### config.mk
export PLATFORM = asap7
export DESIGN_NAME = simmem_arbiter_flat
export DESIGN_NICKNAME = d
export VERILOG_FILES = /design/src/rtl/simmem_arbiter_if.sv /design/src/rtl/simmem_arbiter.sv /design/src/flat_wrapper.sv
export SDC_FILE = /design/constraint.sdc
export NUM_CORES = 1
export LEC_CHECK = 0
export BUFFER_PORTS_ARGS = -buffer_cell BUFx2_ASAP7_75t_R
export CAP_MARGIN = 10
export CORE_UTILIZATION = 54
export CORNER = TC
export DETAILED_ROUTE_END_ITERATION = 10
export PLACE_DENSITY = 0.87
export REMOVE_ABC_BUFFERS = 1
export SYNTH_ARGS = -nofsm -noshare
export SYNTH_HDL_FRONTEND = slang
export SYNTH_SLANG_ARGS = --single-unit
### constraint.sdc
# times in ps, capacitances in fF
create_clock -name clk -period 825 [get_ports clk]
set_input_delay 41.25 -clock clk [delete_from_list [all_inputs] [get_ports clk]]
set_output_delay 41.25 -clock clk [all_outputs]
set_load 1 [all_outputs]
### src/rtl/simmem_arbiter_if.sv
// Requester and memory-port bundle for simmem_arbiter.
// slave: arbiter side; master: requesters plus the SimMem model.
interface simmem_arbiter_if;
    logic        req0_stb;
    logic        req0_we;
    logic [31:0] req0_addr;
    logic [31:0] req0_wdata;
    logic        req0_ack;
    logic        req0_err;
    logic [31:0] req0_rdata;

    logic        req1_stb;
    logic        req1_we;
    logic [31:0] req1_addr;
    logic [31:0] req1_wdata;
    logic        req1_ack;
    logic        req1_err;
    logic [31:0] req1_rdata;

    logic        mem_we;
    logic [31:0] mem_addr;
    logic [31:0] mem_wdata;
    logic [31:0] mem_rdata;

    modport slave (
        input  req0_stb, req0_we, req0_addr, req0_wdata,
        output req0_ack, req0_err, req0_rdata,
        input  req1_stb, req1_we, req1_addr, req1_wdata,
        output req1_ack, req1_err, req1_rdata,
        output mem_we, mem_addr, mem_wdata,
        input  mem_rdata
    );

    modport master (
        output req0_stb, req0_we, req0_addr, req0_wdata,
        input  req0_ack, req0_err, req0_rdata,
        output req1_stb, req1_we, req1_addr, req1_wdata,
        input  req1_ack, req1_err, req1_rdata,
        input  mem_we, mem_addr, mem_wdata,
        output mem_rdata
    );
endinterface

### src/rtl/simmem_arbiter.sv
// Two-way round-robin arbiter in front of one SimMem port, with local error completion.
// Optional statistics counters: define SIMMEM_ARBITER_STATS_EN.
module simmem_arbiter #(
    parameter logic [31:0] BASE   = 32'h1000,
    parameter logic [31:0] SIZE   = (1 << 24) - 32'h1000,
    parameter int unsigned RD_LAT = 1
`ifdef SIMMEM_ARBITER_STATS_EN
    ,
    parameter int unsigned CNT_W  = 16
`endif
) (
    input  logic            clk,
    input  logic            reset,
    simmem_arbiter_if.slave bus,
    output logic            busy
`ifdef SIMMEM_ARBITER_STATS_EN
    ,
    output logic [CNT_W-1:0] grant0_cnt,
    output logic [CNT_W-1:0] grant1_cnt,
    output logic [CNT_W-1:0] err_cnt,
    output logic [CNT_W-1:0] conflict_cnt
`endif
);

    typedef enum logic [1:0] {IDLE, ISSUE, WAIT, DONE} state_t;

    // Window bounds in 33 bits so BASE+SIZE cannot wrap.
    localparam logic [32:0] WIN_LO    = {1'b0, BASE};
    localparam logic [32:0] WIN_HI    = {1'b0, BASE} + {1'b0, SIZE};
    localparam logic [2:0]  WAIT_INIT = 3'(RD_LAT - 1);

    state_t      state, state_nx;
    logic        last_grant, last_grant_nx;
    logic        gnt, gnt_nx;
    logic        l_we, l_we_nx;
    logic [2:0]  wait_cnt, wait_cnt_nx;

    logic        any_stb, both_stb, sel, grant, rd_done;
    logic        pick_we, pick_ok;
    logic [31:0] pick_addr, pick_wdata;

    logic        mem_we_nx, busy_nx;
    logic [31:0] mem_addr_nx, mem_wdata_nx;
    logic        ack0_nx, ack1_nx, err0_nx, err1_nx;
    logic [31:0] rdata0_nx, rdata1_nx;

    assign any_stb    = bus.req0_stb | bus.req1_stb;
    assign both_stb   = bus.req0_stb & bus.req1_stb;
    assign sel        = both_stb ? ~last_grant : bus.req1_stb;
    assign pick_we    = sel ? bus.req1_we    : bus.req0_we;
    assign pick_addr  = sel ? bus.req1_addr  : bus.req0_addr;
    assign pick_wdata = sel ? bus.req1_wdata : bus.req0_wdata;
    assign pick_ok    = ({1'b0, pick_addr} >= WIN_LO) && ({1'b0, pick_addr} < WIN_HI);
    assign grant      = (state == IDLE) && any_stb;
    assign rd_done    = (state == ISSUE && !l_we && RD_LAT == 0) ||
                        (state == WAIT && wait_cnt == 3'd0);

    always_ff @(posedge clk or posedge reset) begin
        if (reset) state <= IDLE;
        else       state <= state_nx;
    end

    always_comb begin
        state_nx = state;
        case (state)
            IDLE:    if (any_stb) state_nx = pick_ok ? ISSUE : DONE;
            ISSUE:   state_nx = (l_we || RD_LAT == 0) ? DONE : WAIT;
            WAIT:    if (wait_cnt == 3'd0) state_nx = DONE;
            DONE:    state_nx = IDLE;
            default: state_nx = IDLE;
        endcase
    end

    // Next values of the registered outputs and grant latches, derived from state_nx.
    always_comb begin
        gnt_nx        = grant ? sel : gnt;
        l_we_nx       = grant ? pick_we : l_we;
        last_grant_nx = grant ? sel : last_grant;
        wait_cnt_nx   = '0;
        if (state_nx == WAIT)
            wait_cnt_nx = (state == WAIT) ? wait_cnt - 3'd1 : WAIT_INIT;

        mem_we_nx    = (state_nx == ISSUE) && pick_we;
        mem_addr_nx  = (state_nx == ISSUE) ? pick_addr  : bus.mem_addr;
        mem_wdata_nx = (state_nx == ISSUE) ? pick_wdata : bus.mem_wdata;

        ack0_nx   = (state_nx == DONE) && !gnt_nx;
        ack1_nx   = (state_nx == DONE) &&  gnt_nx;
        err0_nx   = grant && !pick_ok && !sel;
        err1_nx   = grant && !pick_ok &&  sel;
        rdata0_nx = (rd_done && !gnt) ? bus.mem_rdata : '0;
        rdata1_nx = (rd_done &&  gnt) ? bus.mem_rdata : '0;
        busy_nx   = (state_nx != IDLE);
    end

    always_ff @(posedge clk or posedge reset) begin
        if (reset) begin
            last_grant     <= 1'b1;
            gnt            <= 1'b0;
            l_we           <= 1'b0;
            wait_cnt       <= '0;
            bus.mem_we     <= 1'b0;
            bus.mem_addr   <= '0;
            bus.mem_wdata  <= '0;
            bus.req0_ack   <= 1'b0;
            bus.req1_ack   <= 1'b0;
            bus.req0_err   <= 1'b0;
            bus.req1_err   <= 1'b0;
            bus.req0_rdata <= '0;
            bus.req1_rdata <= '0;
            busy           <= 1'b0;
        end else begin
            last_grant     <= last_grant_nx;
            gnt            <= gnt_nx;
            l_we           <= l_we_nx;
            wait_cnt       <= wait_cnt_nx;
            bus.mem_we     <= mem_we_nx;
            bus.mem_addr   <= mem_addr_nx;
            bus.mem_wdata  <= mem_wdata_nx;
            bus.req0_ack   <= ack0_nx;
            bus.req1_ack   <= ack1_nx;
            bus.req0_err   <= err0_nx;
            bus.req1_err   <= err1_nx;
            bus.req0_rdata <= rdata0_nx;
            bus.req1_rdata <= rdata1_nx;
            busy           <= busy_nx;
        end
    end

`ifdef SIMMEM_ARBITER_STATS_EN
    always_ff @(posedge clk or posedge reset) begin
        if (reset) begin
            grant0_cnt   <= '0;
            grant1_cnt   <= '0;
            err_cnt      <= '0;
            conflict_cnt <= '0;
        end else if (grant) begin
            if (!sel && grant0_cnt != '1) grant0_cnt <= grant0_cnt + 1'b1;
            if ( sel && grant1_cnt != '1) grant1_cnt <= grant1_cnt + 1'b1;
            if (!pick_ok && err_cnt != '1) err_cnt <= err_cnt + 1'b1;
            if (both_stb && conflict_cnt != '1) conflict_cnt <= conflict_cnt + 1'b1;
        end
    end
`endif

endmodule

### src/flat_wrapper.sv
// flat-port wrapper written by rule: the top's interface ports become plain ports
module simmem_arbiter_flat 
#(
    parameter logic [31:0] BASE   = 32'h1000,
    parameter logic [31:0] SIZE   = (1 << 24) - 32'h1000,
    parameter int unsigned RD_LAT = 1

)
  (clk, reset, busy, bus_req0_stb, bus_req0_we, bus_req0_addr, bus_req0_wdata, bus_req0_ack, bus_req0_err, bus_req0_rdata, bus_req1_stb, bus_req1_we, bus_req1_addr, bus_req1_wdata, bus_req1_ack, bus_req1_err, bus_req1_rdata, bus_mem_we, bus_mem_addr, bus_mem_wdata, bus_mem_rdata);
  simmem_arbiter_if bus_i ();
  input  logic clk;
  input  logic reset;
  output logic busy;
  input wire logic [$bits(bus_i.req0_stb)-1:0] bus_req0_stb;
  input wire logic [$bits(bus_i.req0_we)-1:0] bus_req0_we;
  input wire logic [$bits(bus_i.req0_addr)-1:0] bus_req0_addr;
  input wire logic [$bits(bus_i.req0_wdata)-1:0] bus_req0_wdata;
  output wire logic [$bits(bus_i.req0_ack)-1:0] bus_req0_ack;
  output wire logic [$bits(bus_i.req0_err)-1:0] bus_req0_err;
  output wire logic [$bits(bus_i.req0_rdata)-1:0] bus_req0_rdata;
  input wire logic [$bits(bus_i.req1_stb)-1:0] bus_req1_stb;
  input wire logic [$bits(bus_i.req1_we)-1:0] bus_req1_we;
  input wire logic [$bits(bus_i.req1_addr)-1:0] bus_req1_addr;
  input wire logic [$bits(bus_i.req1_wdata)-1:0] bus_req1_wdata;
  output wire logic [$bits(bus_i.req1_ack)-1:0] bus_req1_ack;
  output wire logic [$bits(bus_i.req1_err)-1:0] bus_req1_err;
  output wire logic [$bits(bus_i.req1_rdata)-1:0] bus_req1_rdata;
  output wire logic [$bits(bus_i.mem_we)-1:0] bus_mem_we;
  output wire logic [$bits(bus_i.mem_addr)-1:0] bus_mem_addr;
  output wire logic [$bits(bus_i.mem_wdata)-1:0] bus_mem_wdata;
  input wire logic [$bits(bus_i.mem_rdata)-1:0] bus_mem_rdata;
  assign bus_i.req0_stb = bus_req0_stb;
  assign bus_i.req0_we = bus_req0_we;
  assign bus_i.req0_addr = bus_req0_addr;
  assign bus_i.req0_wdata = bus_req0_wdata;
  assign bus_req0_ack = bus_i.req0_ack;
  assign bus_req0_err = bus_i.req0_err;
  assign bus_req0_rdata = bus_i.req0_rdata;
  assign bus_i.req1_stb = bus_req1_stb;
  assign bus_i.req1_we = bus_req1_we;
  assign bus_i.req1_addr = bus_req1_addr;
  assign bus_i.req1_wdata = bus_req1_wdata;
  assign bus_req1_ack = bus_i.req1_ack;
  assign bus_req1_err = bus_i.req1_err;
  assign bus_req1_rdata = bus_i.req1_rdata;
  assign bus_mem_we = bus_i.mem_we;
  assign bus_mem_addr = bus_i.mem_addr;
  assign bus_mem_wdata = bus_i.mem_wdata;
  assign bus_i.mem_rdata = bus_mem_rdata;
  simmem_arbiter #(.BASE(BASE), .SIZE(SIZE), .RD_LAT(RD_LAT)) u_core (.clk(clk), .reset(reset), .bus(bus_i), .busy(busy));
endmodule
**Word-level counts from Yosys, hierarchy flattened**

Cells that the tools add are included.

- Register bits: 142
- Bits of input ports: 166
- Output and inout bits: 134
- Word-level logic and storage cells: 59

- Add/subtract/negate cells: 1
- Magnitude comparators: 2
- Equality and inequality tests: 6
- Muxes and demuxes: 14
- Bitwise logic cells: 3
- Reductions and logical operators: 18

Operator list:

| kind | number |
|---|---|
| 32-bit 2-to-1 mux | 4 |
| 32-bit by 13-bit >= comparator with 1-bit output (second input constant) | 1 |
| 32-bit by 25-bit less-than comparator with 1-bit output (second input constant) | 1 |
| 1-bit logical AND | 11 |
| 2-bit equality test (second input constant) | 4 |
| 2-bit one-hot mux with 4 select lines | 1 |
| 2-bit 2-to-1 mux | 3 |
| 3-bit 2-to-1 mux | 2 |
| 2-bit by 1-bit equality test with 1-bit output (second input constant) | 2 |
| 1-bit logical NOT | 4 |
| 1-bit 2-to-1 mux | 4 |
| 3-bit logical NOT | 1 |
| 3-bit by 1-bit subtractor with 3-bit output (second input constant) | 1 |
| 2-bit logical NOT | 1 |
| 2-bit nonzero test | 1 |
| 1-bit AND | 1 |
| 1-bit NOT | 1 |
| 1-bit bitwise OR | 1 |

**Logic depth before layout (Yosys ltp)**

- Depth after elaboration: 10
- Mapped depth: 9
- Gate-level depth less buffers: 6

**Worst setup path before layout**

OpenSTA, ideal clock, no wires.

- Kind: register to register
- Start: register u_core.last_grant
- End: register, netlist name u_core.bus.mem_addr[0]
- Setup time: 28.5 ps
- Data arrival time: 281.4 ps
- Data required time: 796.5 ps
- Slack: 515.1 ps
- Stages on the path, launching flop included: 10
- Buffers on the path: 3
- Clock period less this slack: 309.9 ps
- Cell sequence: DFFASRHQNx1 > INVx2 > AO21x1 > BUFx6f > OR3x1 > OA21x2 > OR3x2 > BUFx12f > BUFx12f > AOI22x1

- Word-level cells in the longest chain between the ends: 9
- Elaborated cells on any way between the ends: 10
- Those cells by class: order compare (2); eq/ne (1); mux (5); bitwise (1); reduce/logical (1)

RTL lines:

| what | line | RTL |
|---|---|---|
| start, declared | simmem_arbiter.sv:33 | `logic last_grant, last_grant_nx;` |
| start signal, assigned | simmem_arbiter.sv:113 | `last_grant <= last_grant_nx;` |
| 1-bit NOT * | simmem_arbiter.sv:49 | `assign sel = both_stb ? ~last_grant : bus.req1_stb;` |
| 1-bit 2-to-1 mux * | simmem_arbiter.sv:49 |  |
| 32-bit 2-to-1 mux * | simmem_arbiter.sv:51 | `assign pick_addr = sel ? bus.req1_addr : bus.req0_addr;` |
| 32-bit by 13-bit >= comparator with 1-bit output / 32-bit by 25-bit less-than comparator with 1-bit output (equally long branches) | simmem_arbiter.sv:53 | `assign pick_ok = ({1'b0, pick_addr} >= WIN_LO) && ({1'b0, pick_addr} < WIN_HI);` |
| 1-bit logical AND | simmem_arbiter.sv:53 |  |
| 2-bit 2-to-1 mux (2 in series) | simmem_arbiter.sv:66 | `IDLE: if (any_stb) state_nx = pick_ok ? ISSUE : DONE;` |
| 2-bit one-hot mux with 4 select lines | simmem_arbiter.sv:65 | `case (state)` |
| 2-bit by 1-bit equality test with 1-bit output | simmem_arbiter.sv:84 | `mem_addr_nx = (state_nx == ISSUE) ? pick_addr : bus.mem_addr;` |

Mark *: on every way between the ends. The rest lies on a longest branch, timed or not.
A chain may end at the register's enable or synchronous reset.

**Final worst setup path**

- Start: register u_core.last_grant
- End: register, netlist name u_core.bus.mem_wdata[30]

- Word-level cells in the longest chain between the ends: 9
- Elaborated cells on any way between the ends: 11
- Those cells by class: order compare (2); eq/ne (1); mux (6); bitwise (1); reduce/logical (1)

RTL lines:

| what | line | RTL |
|---|---|---|
| 1-bit NOT * | simmem_arbiter.sv:49 |  |
| 1-bit 2-to-1 mux * | simmem_arbiter.sv:49 |  |
| 32-bit 2-to-1 mux | simmem_arbiter.sv:51 |  |
| 32-bit by 13-bit >= comparator with 1-bit output / 32-bit by 25-bit less-than comparator with 1-bit output (equally long branches) | simmem_arbiter.sv:53 |  |
| 1-bit logical AND | simmem_arbiter.sv:53 |  |
| 2-bit 2-to-1 mux (2 in series) | simmem_arbiter.sv:66 |  |
| 2-bit one-hot mux with 4 select lines | simmem_arbiter.sv:65 |  |
| 2-bit by 1-bit equality test with 1-bit output | simmem_arbiter.sv:85 | `mem_wdata_nx = (state_nx == ISSUE) ? pick_wdata : bus.mem_wdata;` |

Marked as above.

==> results.toml <==
[synth]
synth_cells = 617
seq_area_frac_synth_pct = 56.15
ys_warn_count = 1
yosysTopAreaCellShare_pct = 56.15
synthArstFlopShare_pct = 100.0
synth_ff_type = "DFFASRHQNx1"
avgSynthCellArea_sq_um = 0.1554
synth.distinct_cells = 31
synth_area_leaders = "DFFASRHQNx1 56%, AOI22x1 8.5%, OAI21x1 6.7%"
synth_area_sq_um = 95.86
synth-seq-cells = 142
yosysTopAreaCell = "DFFASRHQNx1"

[setup_path]
rrSetupSlack_ps = 278
crit_chain = "INVx2, AO21x2, AOI21x1, AND4x2, OR3x2, BUFx3, AOI22x1"
path_buf_inv = 2
startpoint_type = "flip-flop"
reg2reg_from = "u_core.last_grant"
path_delay_family = "compound AO/OA/AOI/OAI gates"
timing.rr.end = "u_core.bus.mem_wdata[30]"
critical_path_class = "reg -> reg"
max_stage_delay_ps = 118
slowest_stage = "AO21x2"
crit_fanout = 62
worstRegToRegCells = 7
crit_required_ps = 883
cp.arrival_ps = 605
end_kind = "flip-flop"

[die]
die-area_sq_um = 234.8
start_util_pct = 54.55
ios = 300
die_y_um = 15.32
die_w_um = 15.32
core_area_sq_um = 175.7
row_count = 49

[placement]
dp.cells = 1126
gp_congestion = 0.5859
dp_hpwl_um = 1702
port_buffers = 299

[cts]
cts_buffer_depth = 2
post_cts_resized = 0
cts_hold_buf = 210
clock-sinks = 142
cts.reportedPaths.clkPinSlew_ps = 16
h-tree-depth = 4
clock_latency_ps = 84
cts-root-buf = "BUFx4"
numCtsBuffers = 17
cts_tree = "built"
cts_setup_buffers = 0

[flow_run]
drv_cap = 0

[sta]
fin_crit_sh_pct = 66.36
clock.fmax_mhz = 1827
skew_ps = 6.137
rsz0062_at_grt = "false"
worst_pin_slew_ps = 262.6
max-slew-margin-rel_pct = 17.95
slew_violations = 0
setup_viol = 0
period_needed_ps = 547.5
tns_ps = 0
hold_viol = 0
hold_ws_ps = 2.360

[layout]
area_growth_pct = 51.24
instances_no_fill = 1379
layout-drive-gt1-share_pct = 54.49
final_cell_mix = "521 x BUFx2, 142 x INVx1, 142 x DFFASRHQNx1, 142 x TIEHIx1, 70 x AND2x2"
postLayoutCoreUtil_pct = 82.50
n_antenna_cell = 0
final_common_cell = "BUFx2"
final_nets = 1435

[detailed_routing]
drcViolationCount = 0
avgViaCountPerCell = 6.118
antenna_left = 0
routed_wl_um = 2744
drt_iter0_drc = 177
dr.pass1.iters = 4
via_count = 8437
post_drt_wl_per_cell_um = 1.990

[min_path]
hp-start = "bus_req1_addr[18]"
min_path_type = "in -> reg"
hold-path-cell-count = 4
worstHoldEndpoint = "u_core.bus.mem_addr[18]"

[power_and_ir_drop]
ir_worst_vdd_mv = 1.862
p_leak_nw = 115.7
power_density_nw_per_um2 = 4331

[global_routing]
grt.overflow.total = 0
grt_start_max_net_pins = 79
track_usage_pct = 13.94
grt_pass1_vias = 8346
grt_pass1_wl_um = 4074

[run_status]
status = "completed"
worst reg2reg max path, stage delays in order, from the launching register on:
cell	delay, ps
DFFASRHQNx1	72
INVx2	24
AO21x2	118
AOI21x1	36
AND4x2	35
OR3x2	100
BUFx3	89
AOI22x1	47
synth_stat cells (3+ instances only):
library cell  instances
INVx1               143
DFFASRHQNx1         142
AND2x2               70
AOI22x1              56
OR2x2                56
OAI21x1              55
BUFx2                19
NOR2x1               13
OR4x1                 8
BUFx3                 7
AO21x1                6
BUFx12f               5
OA21x2                5
AND3x1                3
AOI211x1              3
AOI21x1               3
NAND2x1               3
OA211x2               3
OR3x1                 3
metrics by stage:
step | setup slack (ps) | total power [mW] | instance area [sq um]
4_1_cts | 287.6 | 0.6214 | 144.1
6_report | 277.5 | 0.6280 | 145.0
3_5_place_dp | 294.4 | 0.4122 | 123.5
3_3_place_gp | 301.3 | 0.4098 | 123.5
5_1_grt | 262.9 | 0.6448 | 145.0
2_1_floorplan | 243.5 | 0.3488 | 98.43
cell type report:
cell class | count | area [sq um]
Tie cell | 142 | 6.211
Timing Repair Buffer | 525 | 38.33
Sequential cell | 142 | 53.83
Inverter | 145 | 6.444
Clock inverter | 13 | 1.735
Fill cell | 641 | 30.76
Multi-Input combinational cell | 296 | 32.00
Tap cell | 98 | 2.858
Clock buffer | 18 | 3.572
report_power, final:
part | switching [mW] | total, mW | internal, mW
Combinational | 0.107 | 0.215 | 0.108
Clock | 0.0897 | 0.189 | 0.0991
Sequential | 0.0160 | 0.225 | 0.209
metal layers:
layer / vias to the layer above / wire length [um] / global-route usage [%]
M5: 2 / 223 / 6.601
M6: 0 / 0 / 0
M1: 3071 / - / -
M7: - / 0 / 0
M2: 4382 / 732 / 25.36
M4: 229 / 339 / 5.732
M3: 753 / 1448 / 30.56
registers in the layout, summed over array words and instances (netlist names):
signal                 count
u_core.busy                1
u_core.bus.mem_addr       32
u_core.bus.req0_rdata     32
u_core.bus.mem_we          1
u_core.bus.req1_rdata     32
u_core.bus.req0_err        1
u_core.wait_cnt            3
u_core.gnt                 1
u_core.bus.req0_ack        1
u_core.l_we                1
u_core.state               2
u_core.bus.mem_wdata      32
u_core.last_grant          1
u_core.bus.req1_err        1
u_core.bus.req1_ack        1
kinds of logic after synthesis:
group | share of synthesized area, %
buffers and inverters | 10.43
AO/OA/AOI/OAI | 17.69
AND/OR/NAND/NOR | 15.51
flip-flops | 56.15
XOR/XNOR | 0.1673
other | 0.04563
worst max-delay path by stage:
stage                      start  cells past startpoint                        to  slack (ps)
6_report       u_core.last_grant                      7  u_core.bus.mem_wdata[30]         278
5_1_grt        u_core.last_grant                      7    u_core.bus.mem_addr[8]         263
4_1_cts        u_core.last_grant                      7  u_core.bus.mem_wdata[30]         288
3_5_place_dp   u_core.last_grant                      7  u_core.bus.mem_wdata[30]         294
3_3_place_gp   u_core.last_grant                      7    u_core.bus.mem_addr[7]         301
2_1_floorplan              reset                      1         u_core.last_grant         244
Power figures use the tool's default switching activity.
